File: config.mk
export PLATFORM = asap7
export DESIGN_NAME = read_scheduler_flat
export DESIGN_NICKNAME = d
export VERILOG_FILES = /design/src/rtl/read_scheduler_pkg.sv /design/src/rtl/read_scheduler_if.sv /design/src/rtl/read_scheduler_wrr_pick.sv /design/src/rtl/read_scheduler.sv /design/src/flat_wrapper.sv
export SDC_FILE = /design/constraint.sdc
export NUM_CORES = 1
export LEC_CHECK = 0
export BUFFER_PORTS_ARGS = -buffer_cell BUFx2_ASAP7_75t_R
export CAP_MARGIN = 20
export CORE_MARGIN = 2
export CORE_UTILIZATION = 60
export CORNER = TC
export CTS_CLUSTER_DIAMETER = 5
export CTS_CLUSTER_SIZE = 25
export DETAILED_ROUTE_END_ITERATION = 8
export GPL_TIMING_DRIVEN = 0
export PLACE_DENSITY = 0.86
export SLEW_MARGIN = 10
export SYNTH_ARGS = -nofsm -noshare
export SYNTH_HDL_FRONTEND = slang
export SYNTH_SLANG_ARGS = --single-unit
File: constraint.sdc
# times in ps, capacitances in fF
create_clock -name clk -period 1960 [get_ports clk]
set_clock_uncertainty 20 [all_clocks]
set_input_delay 294 -clock clk [delete_from_list [all_inputs] [get_ports clk]]
set_output_delay 294 -clock clk [all_outputs]
set_load 0.5 [all_outputs]
File: src/rtl/read_scheduler_pkg.sv
// read_scheduler_pkg
//   Shared definitions for the output-side read scheduler: FSM state encoding,
//   default sizing, queue-index width derivation and the scheduling-mode
//   constants (the write arbiter uses the same mode encoding).
package read_scheduler_pkg;

    localparam int NUM_QUEUES_DEF = 8;
    localparam int WEIGHT_W_DEF   = 4;

    // Queue index width; at least one bit even for a single queue.
    function automatic int qid_width(input int n);
        return (n > 1) ? $clog2(n) : 1;
    endfunction

    localparam int QID_W_DEF = qid_width(NUM_QUEUES_DEF);

    // sp0_wrr1 encoding
    localparam logic MODE_SP  = 1'b0;
    localparam logic MODE_WRR = 1'b1;

    typedef enum logic [1:0] {
        ST_IDLE = 2'd0,
        ST_REQ  = 2'd1,
        ST_BUSY = 2'd2
    } sched_state_e;

endpackage

File: src/rtl/read_scheduler_if.sv
// read_scheduler_if
//   Request/completion bus between the read scheduler and the SRAM read engine.
//     rd_valid  scheduler -> engine  read request valid
//     rd_queue  scheduler -> engine  queue whose head packet is to be read
//     rd_ready  engine -> scheduler  request accepted
//     pkt_done  engine -> scheduler  one-cycle pulse, current packet finished
//   master = scheduler side, slave = read engine side.
interface read_scheduler_if
    import read_scheduler_pkg::*;
#(
    parameter int QID_W = QID_W_DEF
);
    logic             rd_valid;
    logic [QID_W-1:0] rd_queue;
    logic             rd_ready;
    logic             pkt_done;

    modport master (
        output rd_valid,
        output rd_queue,
        input  rd_ready,
        input  pkt_done
    );

    modport slave (
        input  rd_valid,
        input  rd_queue,
        output rd_ready,
        output pkt_done
    );
endinterface

File: src/rtl/read_scheduler_wrr_pick.sv
// read_scheduler_wrr_pick
//   Combinational rotating first-match search for weighted round robin.
//     mask     queues holding a complete packet
//     credits  per-queue remaining credit (packed, queue j at index j)
//     ptr      queue where the search starts
//     found    some nonempty queue still has credit; index points at it
//     reload   queues are nonempty but none has credit; index points at the
//              first nonempty queue from ptr (credits get refilled by caller)
//     index    selected queue
module read_scheduler_wrr_pick #(
    parameter int NUM_QUEUES = 8,
    parameter int WEIGHT_W   = 4,
    parameter int QID_W      = 3
) (
    input  logic [NUM_QUEUES-1:0]               mask,
    input  logic [NUM_QUEUES-1:0][WEIGHT_W-1:0] credits,
    input  logic [QID_W-1:0]                    ptr,
    output logic                                found,
    output logic                                reload,
    output logic [QID_W-1:0]                    index
);

    logic [NUM_QUEUES-1:0] credit_nz;
    logic [NUM_QUEUES-1:0] eligible;
    logic [NUM_QUEUES-1:0] search;
    logic [QID_W:0]        pos;
    logic                  hit;

    genvar gi;
    generate
        for (gi = 0; gi < NUM_QUEUES; gi++) begin : g_nz
            assign credit_nz[gi] = |credits[gi];
        end
    endgenerate

    assign eligible = mask & credit_nz;
    assign found    = |eligible;
    assign reload   = (|mask) && !found;
    // After a reload every credit is nonzero, so the first nonempty queue wins.
    assign search   = found ? eligible : mask;

    always_comb begin
        index = '0;
        hit   = 1'b0;
        pos   = '0;
        for (int k = 0; k < NUM_QUEUES; k++) begin
            pos = {1'b0, ptr} + (QID_W+1)'(k);
            // Explicit wrap so non-power-of-two queue counts work.
            if (pos >= (QID_W+1)'(NUM_QUEUES)) begin
                pos = pos - (QID_W+1)'(NUM_QUEUES);
            end
            if (!hit && search[pos[QID_W-1:0]]) begin
                hit   = 1'b1;
                index = pos[QID_W-1:0];
            end
        end
    end

endmodule

File: src/rtl/read_scheduler.sv
// read_scheduler
//   Picks which priority queue's head packet the SRAM read engine dequeues
//   next, by strict priority (highest index wins) or weighted round robin.
//   Non-preemptive: one request, then wait for the packet to complete.
//   Ports:
//     clk, rst      clock, synchronous active-high reset
//     sp0_wrr1      0 = strict priority, 1 = weighted round robin
//     q_nonempty    bit j: queue j holds a complete packet
//     wrr_weights   packed weights, queue j at [(j+1)*WEIGHT_W-1 : j*WEIGHT_W]
//     sched_busy    request outstanding or packet in progress
//     rd_bus        request/completion bus (master side)
module read_scheduler
    import read_scheduler_pkg::*;
#(
    parameter int NUM_QUEUES = NUM_QUEUES_DEF,
    parameter int WEIGHT_W   = WEIGHT_W_DEF,
    parameter int QID_W      = qid_width(NUM_QUEUES)
) (
    input  logic                           clk,
    input  logic                           rst,
    input  logic                           sp0_wrr1,
    input  logic [NUM_QUEUES-1:0]          q_nonempty,
    input  logic [NUM_QUEUES*WEIGHT_W-1:0] wrr_weights,
    output logic                           sched_busy,
    read_scheduler_if.master               rd_bus
);

    sched_state_e state_q, state_d;
    logic                                rd_valid_q, rd_valid_d;
    logic [QID_W-1:0]                    rd_queue_q, rd_queue_d;
    logic                                sched_busy_q, sched_busy_d;
    logic [QID_W-1:0]                    ptr_q, ptr_d;
    logic [NUM_QUEUES-1:0][WEIGHT_W-1:0] credit_q, credit_d;

    logic [NUM_QUEUES-1:0][WEIGHT_W-1:0] weight_eff;
    logic [NUM_QUEUES-1:0][WEIGHT_W-1:0] credit_base;
    logic [WEIGHT_W-1:0]                 credit_left;
    logic [QID_W-1:0]                    sp_idx;
    logic [QID_W-1:0]                    grant;
    logic                                pick_found;
    logic                                pick_reload;
    logic [QID_W-1:0]                    pick_idx;

    // A zero weight still earns one packet per round.
    genvar gi;
    generate
        for (gi = 0; gi < NUM_QUEUES; gi++) begin : g_weight
            assign weight_eff[gi] = (wrr_weights[gi*WEIGHT_W +: WEIGHT_W] == '0)
                                  ? WEIGHT_W'(1)
                                  : wrr_weights[gi*WEIGHT_W +: WEIGHT_W];
        end
    endgenerate

    read_scheduler_wrr_pick #(
        .NUM_QUEUES (NUM_QUEUES),
        .WEIGHT_W   (WEIGHT_W),
        .QID_W      (QID_W)
    ) u_wrr_pick (
        .mask    (q_nonempty),
        .credits (credit_q),
        .ptr     (ptr_q),
        .found   (pick_found),
        .reload  (pick_reload),
        .index   (pick_idx)
    );

    // Strict priority: highest set index.
    always_comb begin
        sp_idx = '0;
        for (int j = 0; j < NUM_QUEUES; j++) begin
            if (q_nonempty[j]) sp_idx = QID_W'(j);
        end
    end

    always_comb begin
        state_d      = state_q;
        rd_valid_d   = rd_valid_q;
        rd_queue_d   = rd_queue_q;
        sched_busy_d = sched_busy_q;
        ptr_d        = ptr_q;
        credit_d     = credit_q;
        // Reload and decrement happen in the same decision cycle.
        credit_base  = pick_reload ? weight_eff : credit_q;
        credit_left  = '0;
        grant        = sp_idx;

        case (state_q)
            ST_IDLE: begin
                if (|q_nonempty) begin
                    if (sp0_wrr1 == MODE_WRR && (pick_found || pick_reload)) begin
                        grant           = pick_idx;
                        credit_left     = credit_base[grant] - WEIGHT_W'(1);
                        credit_d        = credit_base;
                        credit_d[grant] = credit_left;
                        // Stay on a queue until its credit runs out.
                        if (credit_left == '0) begin
                            ptr_d = (grant == QID_W'(NUM_QUEUES-1)) ? '0 : grant + QID_W'(1);
                        end else begin
                            ptr_d = grant;
                        end
                    end
                    rd_queue_d   = grant;
                    rd_valid_d   = 1'b1;
                    sched_busy_d = 1'b1;
                    state_d      = ST_REQ;
                end
            end
            ST_REQ: begin
                if (rd_bus.rd_ready) begin
                    rd_valid_d = 1'b0;
                    state_d    = ST_BUSY;
                end
            end
            ST_BUSY: begin
                if (rd_bus.pkt_done) begin
                    sched_busy_d = 1'b0;
                    state_d      = ST_IDLE;
                end
            end
            default: begin
                state_d      = ST_IDLE;
                rd_valid_d   = 1'b0;
                sched_busy_d = 1'b0;
            end
        endcase
    end

    always_ff @(posedge clk) begin
        if (rst) begin
            state_q      <= ST_IDLE;
            rd_valid_q   <= 1'b0;
            rd_queue_q   <= '0;
            sched_busy_q <= 1'b0;
            ptr_q        <= '0;
            credit_q     <= weight_eff;
        end else begin
            state_q      <= state_d;
            rd_valid_q   <= rd_valid_d;
            rd_queue_q   <= rd_queue_d;
            sched_busy_q <= sched_busy_d;
            ptr_q        <= ptr_d;
            credit_q     <= credit_d;
        end
    end

    assign rd_bus.rd_valid = rd_valid_q;
    assign rd_bus.rd_queue = rd_queue_q;
    assign sched_busy      = sched_busy_q;

endmodule
File: src/flat_wrapper.sv
// flat-port wrapper written by rule: the top's interface ports become plain ports
module read_scheduler_flat import read_scheduler_pkg::*;
#(
    parameter int NUM_QUEUES = NUM_QUEUES_DEF,
    parameter int WEIGHT_W   = WEIGHT_W_DEF,
    parameter int QID_W      = qid_width(NUM_QUEUES)
)
  (clk, rst, sp0_wrr1, q_nonempty, wrr_weights, sched_busy, rd_bus_rd_valid, rd_bus_rd_queue, rd_bus_rd_ready, rd_bus_pkt_done);
  read_scheduler_if #(.QID_W(QID_W)) rd_bus_i ();
  input  logic clk;
  input  logic rst;
  input  logic sp0_wrr1;
  input  logic [NUM_QUEUES-1:0] q_nonempty;
  input  logic [NUM_QUEUES*WEIGHT_W-1:0] wrr_weights;
  output logic sched_busy;
  output wire logic [$bits(rd_bus_i.rd_valid)-1:0] rd_bus_rd_valid;
  output wire logic [$bits(rd_bus_i.rd_queue)-1:0] rd_bus_rd_queue;
  input wire logic [$bits(rd_bus_i.rd_ready)-1:0] rd_bus_rd_ready;
  input wire logic [$bits(rd_bus_i.pkt_done)-1:0] rd_bus_pkt_done;
  assign rd_bus_rd_valid = rd_bus_i.rd_valid;
  assign rd_bus_rd_queue = rd_bus_i.rd_queue;
  assign rd_bus_i.rd_ready = rd_bus_rd_ready;
  assign rd_bus_i.pkt_done = rd_bus_pkt_done;
  read_scheduler #(.NUM_QUEUES(NUM_QUEUES), .WEIGHT_W(WEIGHT_W), .QID_W(QID_W)) u_core (.clk(clk), .rst(rst), .sp0_wrr1(sp0_wrr1), .q_nonempty(q_nonempty), .wrr_weights(wrr_weights), .sched_busy(sched_busy), .rd_bus(rd_bus_i));
endmodule
## Yosys cells after proc, flatten, opt, wreduce, memory -nomap -nowiden

Index checks and enable logic that the tools add are counted.

| word-level totals | value |
|---|---|
| bits in registers | 42 |
| bits of input ports | 45 |
| output and inout port bits | 5 |
| word-level logic and storage cells | 182 |

| cells by class | value |
|---|---|
| add/subtract/negate cells | 17 |
| magnitude comparators | 18 |
| equality and inequality tests | 6 |
| muxes and demuxes | 77 |
| bitwise gates (word level) | 3 |
| reduce and logical (&&, ||, !) cells | 48 |

Operator list:

| cell | number |
|---|---|
| 2-to-1 mux 32 bit | 5 |
| 2-to-1 mux 3 bit | 25 |
| 2-to-1 mux 4 bit | 10 |
| zero test 4 bit | 9 |
| < comparator 3 x 4 -> 1 bit, second input constant | 9 |
| bitwise mux 32 bit | 1 |
| OR reduction 4 bit | 8 |
| >= comparator 4 bit, second input constant | 7 |
| binary-select mux 1 bit (select 3 bit) | 8 |
| subtractor 3 x 1 -> 3 bit, second input constant | 8 |
| 2-to-1 mux 1 bit | 19 |
| adder 3 x 3 -> 4 bit, second input constant | 4 |
| OR reduction 8 bit | 2 |
| AND reduction 3 bit | 5 |
| binary-select mux 4 bit (select 3 bit) | 1 |
| demux 4 bit (select 3 bit) | 1 |
| logical AND 1 bit | 10 |
| adder 3 x 2 -> 4 bit, second input constant | 2 |
| bitwise AND 8 bit | 1 |
| zero test 1 bit | 8 |
| 2-to-1 mux 8 bit | 1 |
| 2-to-1 mux 2 bit | 3 |
| one-hot mux 1 bit (3 select lines) | 2 |
| one-hot mux 2 bit (3 select lines) | 1 |
| 15 further kinds | 19 |

## Logic depth before layout (Yosys ltp)

Gate-level depths: netlist of run 1.

| logic depth | value |
|---|---|
| depth in word-level cells | 37 |
| gate-level depth with buffers | 19 |
| mapped depth without buffers | 15 |

## Modules after synthesis

From an unflattened synthesis of run 1, not the netlist that was laid out.

| unflattened totals | value |
|---|---|
| cell total of the unflattened synthesis | 527 |
| area, all modules | 59.632 µm² |

By module, submodules not included:

| module | instances | cells each | area each (µm²) | sequential area each (µm²) |
|---|---|---|---|---|
| read_scheduler | 1 | 385 | 44.629 | 12.247 |
| read_scheduler_wrr_pick | 1 | 142 | 15.003 | 0.000 |

## Worst setup path after synthesis of run 1

Ideal clock, no wire load.

| timing | value |
|---|---|
| path type | input-to-reg |
| start | input q_nonempty[4] |
| end | register u_core.ptr_q[1] |
| setup time | 20.5 ps |
| arrival | 845.9 ps |
| required time | 1919.5 ps |
| path slack | 1073.7 ps |
| stages | 17 |
| path buffers | 2 |
| cells stage by stage | INVx1 OA22x2 AND4x1 BUFx6f BUFx6f OA211x2 OA33x2 NAND2x2 AND5x2 AND2x4 AOI221x1 AND2x2 AO33x2 AOI221x1 AND5x2 AO21x1 AO32x2 |

| on the way | value |
|---|---|
| cells in the longest elaborated chain, start to end | 32 |
| elaborated cells on any way between the ends | 63 |
| classes of those cells | 2 x add/sub; 1 x eq/ne; 37 x mux; 1 x bitwise; 22 x reduce/logical |

RTL lines:

| what | RTL line | source |
|---|---|---|
| from (decl) | flat_wrapper.sv:13 | `input logic [NUM_QUEUES-1:0] q_nonempty;` |
| bitwise AND 8 bit | read_scheduler_wrr_pick.sv:36 | `assign eligible = mask & credit_nz;` |
| OR reduction 8 bit | read_scheduler_wrr_pick.sv:37 | `assign found = \|eligible;` |
| 2-to-1 mux 8 bit | read_scheduler_wrr_pick.sv:40 | `assign search = found ? eligible : mask;` |
| binary-select mux 1 bit (select 3 bit) | read_scheduler_wrr_pick.sv:52 | `if (!hit && search[pos[QID_W-1:0]]) begin` |
| 2-to-1 mux 1 bit (implied by the code) | read_scheduler_wrr_pick.sv:52 |  |
| 2-to-1 mux 1 bit | read_scheduler_wrr_pick.sv:52 |  |
| zero test 1 bit | read_scheduler_wrr_pick.sv:52 |  |
| logical AND 1 bit | read_scheduler_wrr_pick.sv:52 |  |
| [16 not listed] | - |  |
| zero test 1 bit | read_scheduler_wrr_pick.sv:52 |  |
| logical AND 1 bit | read_scheduler_wrr_pick.sv:52 |  |
| 2-to-1 mux 3 bit | read_scheduler_wrr_pick.sv:52 |  |
| binary-select mux 4 bit (select 3 bit) | read_scheduler.sv:92 | `credit_left = credit_base[grant] - WEIGHT_W'(1);` |
| 2-to-1 mux 4 bit (implied by the code) | read_scheduler.sv:92 |  |
| subtractor 4 x 1 -> 4 bit | read_scheduler.sv:92 |  |
| zero test 4 bit | read_scheduler.sv:96 | `if (credit_left == '0) begin` |
| 2-to-1 mux 3 bit | read_scheduler.sv:96 |  |
| to (signal assigned) | read_scheduler.sv:141 | `ptr_q <= ptr_d;` |
| to (decl) | read_scheduler.sv:32 | `logic [QID_W-1:0] ptr_q, ptr_d;` |

Several ways; a longest one is shown, not always the timed one. The select of a mux whose other input is x is not followed.
A chain may end at the register's enable or synchronous reset.

## Worst setup path after layout of run 1

| timing | value |
|---|---|
| start | input q_nonempty[5] |
| end | register u_core.ptr_q[1] |

Same word-level chain as after synthesis.

==> results of run 1 <==
-- kinds of logic after synthesis --
kind of cell	synth area share (%)
XOR/XNOR	2.18
AND/OR/NAND/NOR	33.2
AO/OA/AOI/OAI	37.1
buffers and inverters	9.35
flip-flops	18.1
-- state kept, by name, summed over array words and instances (netlist names) --
signal	flops
u_core.sched_busy	1
u_core.ptr_q	3
u_core.credit_q	32
u_core.rd_bus.rd_valid	1
u_core.state_q	2
u_core.rd_bus.rd_queue	3
-- layout make-up --
type	instances	area (sq um)	share of cell area, %
tap	76	2.22	2.99
multi-input combinational	457	48.9	66.1
timing repair buffer	49	3.57	4.82
clock inverter	1	0.102	0.138
inverter	79	3.47	4.69
sequential	42	12.2	16.5
buffer	34	2.84	3.84
clock buffer	7	0.642	0.866
-- critical path: stages --
cell,delay [ps]
BUFx2,22
INVx1,18
OA22x2,29
AND4x1,19
BUFx6f,21
BUFx6f,23
OA211x2,40
OA33x2,45
NAND2x2,22
AND5x2,51
AND2x4,26
AOI221x1,61
AND2x2,45
AO33x2,44
AOI221x1,53
AND5x2,63
AO21x1,24
AO32x2,27
-- placed cells by master, fill, tap and decap left out, types with 7 or more instances in the layout --
cell type / n
AND2x2: 27
AND3x1: 37
AND4x1: 8
AO21x1: 72
AO221x1: 12
AO222x2: 22
AO32x1: 7
AOI21x1: 13
BUFx2: 84
DFFHQNx1: 42
INVx1: 78
NAND2x1: 55
NOR2x1: 40
OA211x2: 24
OA21x2: 15
OA33x2: 7
OR2x2: 16
OR3x1: 26
OR4x1: 16
-- power breakdown --
| group | total (mW) | switching (mW) | internal [mW] |
|---|---|---|---|
| logic | 0.259 | 0.153 | 0.106 |
| clock network | 0.0150 | 0.00949 | 0.00555 |
| registers | 0.0422 | 0.00542 | 0.0368 |
| total | 0.316 | 0.168 | 0.148 |
-- layer usage --
layer / share of wire (%) / wire length [um] / GRT usage, %
M5: 3.5 / 67 / 2.35
M3: 48 / 925 / 22.0
M7: 0 / 0 / 0
M2: 30 / 574 / 22.9
M6: 0.052 / 1 / 0
M4: 19 / 368 / 4.31
-- stage by stage --
step / worst slack [ps] / hold WS, ps / util, % / total power, mW / cells
after floorplan: 1074 / 47.3 / - / 0.257 / 612
after global placement: 1003 / 50.3 / 67.8 / 0.291 / 737
after detailed placement: 997 / 51.9 / 67.8 / 0.295 / 737
after CTS: 1065 / 51.0 / 68.5 / 0.309 / 745
after global routing: 1048 / 55.2 / 68.5 / 0.323 / 745
final: 1051 / 50.7 / 68.5 / 0.316 / 745
-- worst max path at each step --
stage | from | endpoint | slack, ps | cells after the start
3_3_place_gp | q_nonempty[5] | u_core.ptr_q[1] | 1003 | 18
2_1_floorplan | q_nonempty[4] | u_core.ptr_q[1] | 1074 | 17
6_report | q_nonempty[5] | u_core.ptr_q[1] | 1051 | 18
3_5_place_dp | q_nonempty[5] | u_core.ptr_q[1] | 997 | 18
4_1_cts | q_nonempty[5] | u_core.ptr_q[0] | 1065 | 18
5_1_grt | q_nonempty[5] | u_core.ptr_q[0] | 1048 | 18
==> results, run 1 <==
- The placed instances occupy a cell area of about 73 sq um.
- Using the TritonRoute via totals, the vias-per-cell ratio works out to 8.75.
- The number of setup buffers added after CTS is 0.
- The class of the tightest hold or removal check is reg2reg.
- The top cell type's share of synthesized area is between 10% and 20%.
- The smallest clock period supported by the final layout is computed as about 910 ps.
- The total of buffers placed on input and output ports is just under 50.
- The number of hold buffers added after CTS was 0.
- STA classifies the critical path endpoint as a register.
- Yosys instantiated no cell more often than INVx1.
- The number of clock sinks is 42.
- Sequential cells were found to cover between 10% and 20% of the synthesized design area.
- In this run, the number of DRC markers left after iteration 0 of detailed routing was roughly 230.
- The number of filler cells placed in the layout is a little under 600.
- Setup violations remaining at the end of the flow were counted as 0.
- In the final design database the tool counted 713 nets.
- In this run the critical register-to-register path is launched from u_core.credit_q[21].
- Once the clock tree was built, the resizer swapped 0 gates to a different size.
- The core region area is 108 sq um.
- The hold-critical path endpoint is u_core.credit_q[3].
- Entering global routing, the biggest net connects 14 pins.
- Summed over all nets, the half-perimeter wirelength after detailed placement is roughly 1.5 mm.
- The hold-critical path depth is 3.
- Setup repair after global routing left no endpoint under its margin.
- DFFHQNx1 takes more of the synthesized area than any other cell.
- The actual slew at the worst max-slew pin is roughly 120 ps.
- The chip height is ~15 um.
- The detailed router placed about 6,500 vias in this run.
- The worst register-to-register path has a setup slack of approximately 1200 ps.
- The power density normalized to cell area is roughly 4300 mW/mm^2.
- The remaining number of nets flagged by the antenna check after routing is 0.
- In this run the worst path has a maximum fanout of 10.
- The insertion delay to the later sink of the worst-skew pair is approximately 62 ps.
- The number of hold-slack violations in the final timing report is 0.
- Before antenna repair, the detailed router went through 4 iterations.
- Wires add up to 1.94 mm.
- In the post-synthesis netlist, the biggest area contributors are DFFHQNx1 (18%), AO21x1 (9.3%), NAND2x1 (7.1%).
- The final cell area excluding filler cells is 74.0 sq um.
- The startpoint identified for the worst hold timing path is u_core.credit_q[3].
- The flow ran to the end, and the final reports show no timing, DRC or antenna violations.
- The number of global-route vias before repair was around 5,900.
- In this run the deepest clock path goes through 2 buffers.
- The number of different library cells used by synthesis comes to between 40 and 50.
- After clock tree synthesis, the clock-pin slew on the worst setup and hold paths is 41 ps.
- The total global routing overflow is 0.
- For this run, the number of Yosys warnings is 1.
- In this run the clock root is driven by a BUFx2.
- The final-layout setup total negative slack is 0 ps.
- The total count of max-transition violations in the final report is 0.
- The synthesized design contains 42 register bits.
- The logic depth of the worst register-to-register path is 17.
- The static power due to leakage is about 60 nW.
- STA puts the critical path data arrival time at between 900 and 1000 ps.
- The sort of element at the start of the critical path is an input pin.
- The number of antenna diodes is 0.
- The die covers approximately 210 sq um.
- The net count after synthesis is 657.
- The wire length of the first global-routing pass is between 2 and 3 mm.
- The share of synthesized flip-flops with an asynchronous set or reset is 0%.
- For this run, design rule violations remaining after detail routing come to 0.
- The post-synth design cell area is 67.5 sq um.
- The congestion estimate from routability-driven global placement came to between 0.6 and 0.7.
- The total track usage is between 10% and 20%.
- The required time of the critical path is approximately 2000 ps.
- By count the netlist is led by INVx1 (78), AO21x1 (72), NAND2x1 (55).
- Of the available clock period, the critical path in the final layout requires ~46%.
- During I/O placement, the number of pins put on the boundary was 50.
- The initial utilization of the core area, before any placement, comes to around 62%.
- The worst register-to-register path ends at u_core.ptr_q[1].
- After detailed routing, the average wire length per cell comes to roughly 2.6 um.
- The share of cells above drive strength 1 is about a third.
- VDD sags by at most 0.00165 V.
- The clock tree synthesis step divided the H-tree into 2 levels.
- Measured along the x axis, the die boundary spans 14.6 um.
- In this run the tightest slew margin relative to its limit is 61.1%.
- The upper clock frequency limit is roughly 1100 MHz.
- Counting every instance in the synthesized netlist gives just over 600.
- In the synthesized netlist the dominant register cell turns out to be DFFHQNx1.
- The critical setup path kind is in2reg.
- The layout-stage area growth over the synthesis result is 9.68%.
- The number of violations of the max-capacitance limit is 0.
- The floorplan has 38 rows.
- Averaged over all synthesized cells, the footprint is 0.110 sq um.
- TritonCTS built the clock tree.
- Clock tree synthesis inserted a total of 5 buffers.
(Power assumes the default switching activity.)
==> run 2, diff against run 1 <==
--- a/config.mk
+++ b/config.mk
@@ -5,6 +5,7 @@
 export SDC_FILE = /design/constraint.sdc
 export NUM_CORES = 1
 export LEC_CHECK = 0
+export ABC_AREA = 1
 export BUFFER_PORTS_ARGS = -buffer_cell BUFx2_ASAP7_75t_R
 export CAP_MARGIN = 20
 export CORE_MARGIN = 2
==> constraint.sdc (replaced) <==
# times in ps, capacitances in fF
create_clock -name clk -period 930 [get_ports clk]
set_clock_uncertainty 20 [all_clocks]
set_input_delay 139.5 -clock clk [delete_from_list [all_inputs] [get_ports clk]]
set_output_delay 139.5 -clock clk [all_outputs]
set_load 0.5 [all_outputs]
==> results, run 2 <==
- The remaining number of nets flagged by the antenna check after routing is 0 (unchanged).
- The clock tree from TritonCTS is done (unchanged).
- The number of violations of the max-capacitance limit came to 0 (unchanged).
- The largest voltage drop on the vdd net is 0.00469 V (was 0.00165 V).
- The initial cell density of the core came to 61.7% (was 62.5%).
- The total track usage is 9.71% (was 10.7%).
- The total clock buffers created by CTS is 5 (unchanged).
- The insertion delay to the later sink of the worst-skew pair is 61 ps (was 62 ps).
- The final HPWL from detailed placement is 1.56 mm (was 1.46 mm).
- The share of synthesized flip-flops with an asynchronous set or reset is 0% (unchanged).
- The total setup buffers inserted after CTS is 0 (unchanged).
- The number of library cell types mapped by synthesis is 33 (was 46).
- The synthesized-area fraction occupied by adder cells is 0% (unchanged).
- The kind of end point of the critical path is a register (unchanged).
- Critical-path cell list: BUFx2 > OAI21x1 > NAND2x1 > NOR2x2 > AOI21x1 > OAI21x1 > AOI21x1 > OAI21x1 > NAND2x1 > INVx2 > NOR3x2 > NAND3x2 > OAI21x1 > OAI21x1 > INVx3 > NOR2x1 > OAI21x1 > AOI21x1 > NOR2x2 > NAND2x2 > OAI21x1 > AOI21x1 > OAI21x1 (was BUFx2 > INVx1 > OA22x2 > AND4x1 > BUFx6f > BUFx6f > OA211x2 > OA33x2 > NAND2x2 > AND5x2 > AND2x4 > AOI221x1 > AND2x2 > AO33x2 > AOI221x1 > AND5x2 > AO21x1 > AO32x2).
- The gate count of the mapped netlist came to 717 (was 612).
- The library cell appearing most often on the critical path is OAI21x1.
- The share of cells above drive strength 1 was 22.6% (was 35.0%).
- The largest family of logic cells by synthesized area is compound AO/OA/AOI/OAI gates (unchanged).
- The floorplan die width is 15.3 um (was 14.6 um).
- The critical path startpoint is q_nonempty[4] (was q_nonempty[5]).
- The average routed wire per standard cell is 2.20 um (was 2.60 um).
- The critical path data arrival time came to 780 ps (was 937 ps).
- The flip-flop count of the largest register after layout is 32 (unchanged).
- The net count after synthesis was 762 (was 657).
- The first-pass iteration count of the detailed router is 4 (unchanged).
- The number of placement rows is 41 (was 38).
- The basic-gate share of the synthesized area counting and, or, nand and nor cells is 31.8% (was 33.2%).
- The class of the tightest hold or removal check is reg2reg (unchanged).
- The clock root buffer is BUFx4 (was BUFx2).
- The combined flip-flop and latch cell area is 12.2 sq um (unchanged).
- The setup slack of the critical path after layout is 176 ps (was 1051 ps).
- The number of gates resized after CTS is 0 (unchanged).
- The post-cts hold buffer count was 0 (unchanged).
- The most used flip-flop cell after synthesis is DFFHQNx1 (unchanged).
- The core region area is 124 sq um (was 108 sq um).
- The critical setup path kind is in2reg (unchanged).
- Setup repair after global routing missed its margin: false (unchanged).
- The upper clock frequency limit is 1330 MHz.
- The reg-to-reg startpoint is u_core.credit_q[17] (was u_core.credit_q[21]).
- The total setup violations reported at the end of the flow is 0 (unchanged).
- The clock edge transition at the registers on the reported setup and hold paths is 27 ps (was 41 ps).
- The headroom to the max-slew limit is 66.1% (was 61.1%).
- The most repeated cell in the gate-level netlist after synthesis is INVx1 (unchanged).
- The number of antenna diodes is 0 (unchanged).
- The launch instance of the worst min-delay path was u_core.rd_bus.rd_queue[2] (was u_core.credit_q[3]).
- The number of filler cells placed in the layout was 690 (was 593).
- The required time of the critical path came to 956 ps (was 1988 ps).
- The chip height came to 15.3 um (was 14.6 um).
- The layout-stage area growth over the synthesis result is 8.77% (was 9.68%).
- The sort of element at the start of the critical path was an input pin (unchanged).
- The pre-CTS setup slack is 115 ps (was 997 ps).
- The last weighted congestion value of the routability-driven placer is 0.604 (was 0.671).
- The per-cell via count in the routed design is 7.44 (was 8.75).
- The complex-gate fraction of the synthesized area is 41.3% (was 37.1%).
- The total global routing overflow is 0 (unchanged).
- Run status: completed (unchanged).
- The final-layout setup total negative slack is 0 ps (unchanged).
- The number of warnings issued by yosys was 1 (unchanged).
- The count of boundary I/O pins is 50 (unchanged).
- The total die area was 234 sq um (was 213 sq um).
- The number of H-tree levels is 2 (unchanged).
- The number of hold-slack violations in the final timing report is 0 (unchanged).
- The number of synthesized register bits is 42 (unchanged).
- Most frequent cells in the layout: INVx1 (108), NAND2x1 (93), NOR2x1 (81) (was BUFx2 (84), INVx1 (78), AO21x1 (72)).
- The leading cell type in the layout, fill and taps excluded is INVx1 (was BUFx2).
- The wire length of the first global-routing pass is 2.93 mm (was 2.95 mm).
- The total of buffers placed on input and output ports is 49 (unchanged).
- The post-synthesis share of cell area spent on xor and xnor gates is 1.04% (was 2.18%).
- The library cell contributing the largest single delay on the critical path is OAI21x1 (was AND5x2).
- The actual slew at the worst max-slew pin is 109 ps (was 125 ps).
- The number of global-route vias before repair is 6,049 (was 5,876).
- The static power due to leakage came to 62.3 nW (was 59.9 nW).
- The number of remaining DRC errors is 0 (unchanged).
- The mean post-synth cell area is 0.107 sq um (was 0.110 sq um).
- The delay contributed by the slowest stage of the critical path is 66 ps (was 63 ps).
- The cell type contributing the most total cell area after synthesis is DFFHQNx1 (unchanged).
- The top cell type's share of synthesized area is 16.0% (was 18.1%).
- The maximum clock path buffer count is 2 (unchanged).
- The post-synth design cell area is 76.8 sq um (was 67.5 sq um).
- The power density normalized to cell area is 8950 mW/mm^2 (was 4270 mW/mm^2).
- The total count of max-transition violations in the final report is 0 (unchanged).
- The final critical path takes up about four fifths of the cycle.
- The sequential cell area fraction in the yosys report is 16.0% (was 18.1%).
- The number of vias after detailed routing is 6,368 (was 6,522).
- The largest driver fanout on the critical path is 9 (was 10).
- Most numerous cell types in the synthesized netlist: INVx1 (108), NAND2x1 (93), NOR2x1 (81) (was INVx1 (78), AO21x1 (72), NAND2x1 (55)).
- The minimum period implied by the final worst setup slack is 754 ps.
- The total wire length after detailed routing came to 1.89 mm (was 1.94 mm).
- The starting DRC count in detailed routing is 155 (was 234).
- Top cells by area in the synthesized netlist: DFFHQNx1 (16%), OAI21x1 (12%), NAND2x1 (11%) (was DFFHQNx1 (18%), AO21x1 (9.3%), NAND2x1 (7.1%)).
- The top register by number of flip-flops was u_core.credit_q (unchanged).
- The final-stage net count is 818 (was 713).
- The pin count of the biggest net entering global routing came to 14 (unchanged).
- The combined area of the multi-input logic cells is 56.9 sq um (was 48.9 sq um).
- The number of clock sinks is 42 (unchanged).
[run 2: cell count changes after synthesis, sizes merged, moves of 21 or more]
cell	change
AOI21	+52
AND2	-22
AO21	-22
AND3	-23
INV	+36
OA21	+30
NAND2	+41
NOR2	+44
AO222	-22
OAI21	+70
OA211	-21
[run 2: per-layer routing]
layer  vias to the layer above  global-route usage, %  wire (um)  part of all wire [%]
M7                           -                      0          0                     0
M4                          59                   2.59        222                    12
M5                           2                   2.41         67                   3.6
M1                        2502                      -          -                     -
M6                           0                      0          0                     0
M3                         443                   21.7        967                    51
M2                        3362                   20.0        627                    33
[run 2: final cells by class]
class / count / share of cell area (%)
Buffer: 31 / 2.93
Timing Repair Buffer: 49 / 4.28
Clock inverter: 2 / 0.175
Multi-Input combinational cell: 529 / 68.2
Tap cell: 82 / 2.86
Sequential cell: 42 / 14.7
Clock buffer: 6 / 0.751
Inverter: 115 / 6.18
[run 2: cell families (layout without fill, tap and decap cells)]
kind of cell | Yosys count | in the layout
xor gates and xnor gates | 5 | 5
DFF | 42 | 42
and+or+nand+nor | 245 | 245
buffers and inverters | 146 | 203
AOI/OAI and AO/OA | 279 | 279
[run 2: worst max-delay path: cells and delay by family]
family	cells	cell delay [ps]
AO/OA/AOI/OAI	12	350
AND/OR/NAND/NOR	8	196
buffers and inverters	3	80
[run 2: power by group]
group          total, mW  switching [mW]  internal, mW
clock network     0.0319          0.0193        0.0126
registers         0.0896          0.0118        0.0778
logic              0.626           0.441         0.185
[run 2: final timing paths]
path                            slack [ps]  cells past startpoint                        end
worst min-delay path                    43                      1  u_core.rd_bus.rd_queue[2]
worst max register to register         179                     23        u_core.credit_q[15]
worst min register to register          43                      1  u_core.rd_bus.rd_queue[2]
worst max-delay path                   176                     23        u_core.credit_q[15]
[run 2: through the flow]
stage                     total power, mW  std cells  utilization (%)  instance area, sq um  hold slack (ps)
after floorplan                     0.633        717                -                  76.8             39.0
after global placement              0.700        848             66.5                  82.7             41.9
after detailed placement            0.708        848             66.5                  82.7             41.2
after CTS                           0.740        856             67.2                  83.5             42.1
after global routing                0.769        856             67.2                  83.5             44.1
final                               0.747        856             67.2                  83.5             42.8
==> run 3, diff against run 2 <==
==> constraint.sdc (replaced) <==
# times in ps, capacitances in fF
create_clock -name clk -period 740 [get_ports clk]
set_clock_uncertainty 20 [all_clocks]
set_input_delay 111 -clock clk [delete_from_list [all_inputs] [get_ports clk]]
set_output_delay 111 -clock clk [all_outputs]
set_load 0.5 [all_outputs]
==> results, run 3 (synthesis results as in run 2) <==
- Run status: completed (unchanged).
- The required time of the critical path is 766 ps (was 956 ps).
- The number of global-route vias before repair is 6,062 (was 6,049).
- The number of filler cells placed in the layout is 683 (was 690).
- The flip-flop count of the largest register after layout is 32 (unchanged).
- The final-stage net count is 827 (was 818).
- Critical-path cell list: NAND2x1 > OAI21x1 > NAND2x1 > NOR2x2 > AOI21x1 > OAI21x1 > AOI21x1 > NOR2x1 > NAND2x1 > AND2x2 > INVx1 > NOR3x1 > NAND2x1 > NAND2x1 > BUFx2 > AOI21x1 > OAI21x1 > AOI21x1 > NOR2x1 > NAND2x2 > INVx2 > BUFx6f > AOI211x1 > OAI21x1 (was BUFx2 > OAI21x1 > NAND2x1 > NOR2x2 > AOI21x1 > OAI21x1 > AOI21x1 > OAI21x1 > NAND2x1 > INVx2 > NOR3x2 > NAND3x2 > OAI21x1 > OAI21x1 > INVx3 > NOR2x1 > OAI21x1 > AOI21x1 > NOR2x2 > NAND2x2 > OAI21x1 > AOI21x1 > OAI21x1).
- The per-cell via count in the routed design is 7.46 (was 7.44).
- The largest voltage drop on the vdd net is 0.00620 V (was 0.00469 V).
- The total die area was 234 sq um (unchanged).
- The delay contributed by the slowest stage of the critical path came to 61 ps (was 66 ps).
- The chip height is 15.3 um (unchanged).
- The largest driver fanout on the critical path is 10 (was 9).
- The layout-stage area growth over the synthesis result is 10.1% (was 8.77%).
- The number of remaining DRC errors is 0 (unchanged).
- The total of buffers placed on input and output ports is 49 (unchanged).
- The actual slew at the worst max-slew pin is 106 ps (was 109 ps).
- The combined flip-flop and latch cell area is 12.2 sq um (unchanged).
- The kind of end point of the critical path is a register (unchanged).
- The total track usage came to 9.73% (was 9.71%).
- The clock tree from TritonCTS is done (unchanged).
- The top register by number of flip-flops is u_core.credit_q (unchanged).
- Setup repair after global routing missed its margin: false (unchanged).
- The total clock buffers created by CTS is 5 (unchanged).
- The static power due to leakage came to 64.3 nW (was 62.3 nW).
- The power density normalized to cell area is 11,500 mW/mm^2 (was 8950 mW/mm^2).
- The sort of element at the start of the critical path is a register (was input pin).
- The library cell contributing the largest single delay on the critical path is DFFHQNx1 (was OAI21x1).
- The number of hold-slack violations in the final timing report is 0 (unchanged).
- The total wire length after detailed routing is 1.89 mm (about the same).
- The core region area came to 124 sq um (unchanged).
- The average routed wire per standard cell is 2.18 um (was 2.20 um).
- The tightest hold margin was 42.9 ps (was 42.8 ps).
- The floorplan die width is 15.3 um (unchanged).
- The final HPWL from detailed placement is 1.56 mm (unchanged).
- The total setup violations reported at the end of the flow is 0 (unchanged).
- The pin count of the biggest net entering global routing is 14 (unchanged).
- The combined area of the multi-input logic cells came to 56.9 sq um (unchanged).
- The maximum clock path buffer count is 2 (unchanged).
- The critical setup path kind is reg2reg (was in2reg).
- The share of cells above drive strength 1 is 23.5% (was 22.6%).
- The total global routing overflow is 0 (unchanged).
- The initial cell density of the core is 61.7% (unchanged).
- The number of vias after detailed routing is 6,453 (was 6,368).
- Of the available clock period, the critical path in the final layout requires 96.4%.
- The class of the tightest hold or removal check was reg2reg (unchanged).
- The first-pass iteration count of the detailed router is 4 (unchanged).
- The clock edge transition at the registers on the reported setup and hold paths came to 30 ps (was 27 ps).
- The headroom to the max-slew limit is 67.0% (was 66.1%).
- The last weighted congestion value of the routability-driven placer is 0.604 (unchanged).
- The post-cts hold buffer count is 0 (unchanged).
- The number of H-tree levels was 2 (unchanged).
- The minimum period implied by the final worst setup slack is 713 ps.
- The final-layout setup total negative slack is 0 ps (unchanged).
- The insertion delay to the later sink of the worst-skew pair is 61 ps (about the same).
- The number of violations of the max-capacitance limit was 0 (unchanged).
- The total count of max-transition violations in the final report was 0 (unchanged).
- The number of placement rows is 41 (unchanged).
- Most frequent cells in the layout: INVx1 (108), NAND2x1 (93), NOR2x1 (81) (unchanged).
- The clock root buffer is BUFx4 (unchanged).
- The library cell appearing most often on the critical path is NAND2x1 (was OAI21x1).
- The count of boundary I/O pins is 50 (unchanged).
- The starting DRC count in detailed routing was 159 (was 155).
- The worst setup slack for register-to-register paths is 27 ps (was 179 ps).
- The number of clock sinks is 42 (unchanged).
- The critical path data arrival time came to 740 ps (was 780 ps).
- The leading cell type in the layout, fill and taps excluded is INVx1 (unchanged).
- The number of antenna diodes was 0 (unchanged).
- Based on the critical path, the design can be clocked at up to 1400 MHz.
- The remaining number of nets flagged by the antenna check after routing is 0 (unchanged).
- The wire length of the first global-routing pass is 2.93 mm (about the same).
run 3: cell types whose count changed in the layout (fill, tap and decap cells not counted), sizes merged:
cell,delta
BUF,+9
run 3: metal layers:
layer / wire [um] / track usage, % / up-vias
M7: 0 / 0 / -
M3: 971 / 21.7 / 478
M1: - / - / 2520
M2: 631 / 20.1 / 3388
M6: 0 / 0 / 0
M5: 70 / 2.41 / 2
M4: 215 / 2.59 / 65
run 3: critical path, delay by kind of cell, from the launching register on:
| kind | cells | cell delay, ps |
|---|---|---|
| simple gates | 11 | 298 |
| compound gates | 9 | 173 |
| buf+inv | 4 | 132 |
| flops | 1 | 61 |
run 3: worst paths after layout:
path,from,endpoint,depth (start not counted)
setup / recovery,u_core.credit_q[17],u_core.credit_q[30],24
hold / removal,u_core.rd_bus.rd_queue[2],u_core.rd_bus.rd_queue[2],1
hold reg to reg,u_core.rd_bus.rd_queue[2],u_core.rd_bus.rd_queue[2],1
setup reg to reg,u_core.credit_q[17],u_core.credit_q[30],24
run 3: what timing repair did:
action,in CTS,in global routing
pin swaps,0,3
setup buffers,2,7
gates cloned,0,0
setup endpoints to repair,8,24
resized for setup,0,1
run 3: layout make-up:
class | instances | area share, %
clock inverters | 2 | 0.172
clock buffers | 6 | 0.742
multi-input cells | 529 | 67.3
well taps | 82 | 2.83
flip-flops and latches | 42 | 14.5
repair buffers | 58 | 5.43
plain buffers | 31 | 2.91
inverters | 115 | 6.10
run 3: where the power goes:
group          internal (mW)  switching (mW)  leakage [nW]  total, mW
sequential            0.0977          0.0149          9.61      0.113
combinational          0.260           0.561          53.8      0.821
clock                 0.0159          0.0245         0.887     0.0404
total                  0.374           0.600          64.3      0.974
run 3: per-stage QoR:
stage	utilization [%]	area (sq um)	worst slack (ps)	cells	power [mW]
after global placement	66.5	82.7	-33.4	848	0.879
after detailed placement	66.5	82.7	-47.0	848	0.890
after global routing	68.0	84.5	3.34	865	1.00
after CTS	67.4	83.7	21.2	858	0.937
after floorplan	-	76.8	53.0	717	0.795
final	68.0	84.5	26.7	865	0.974
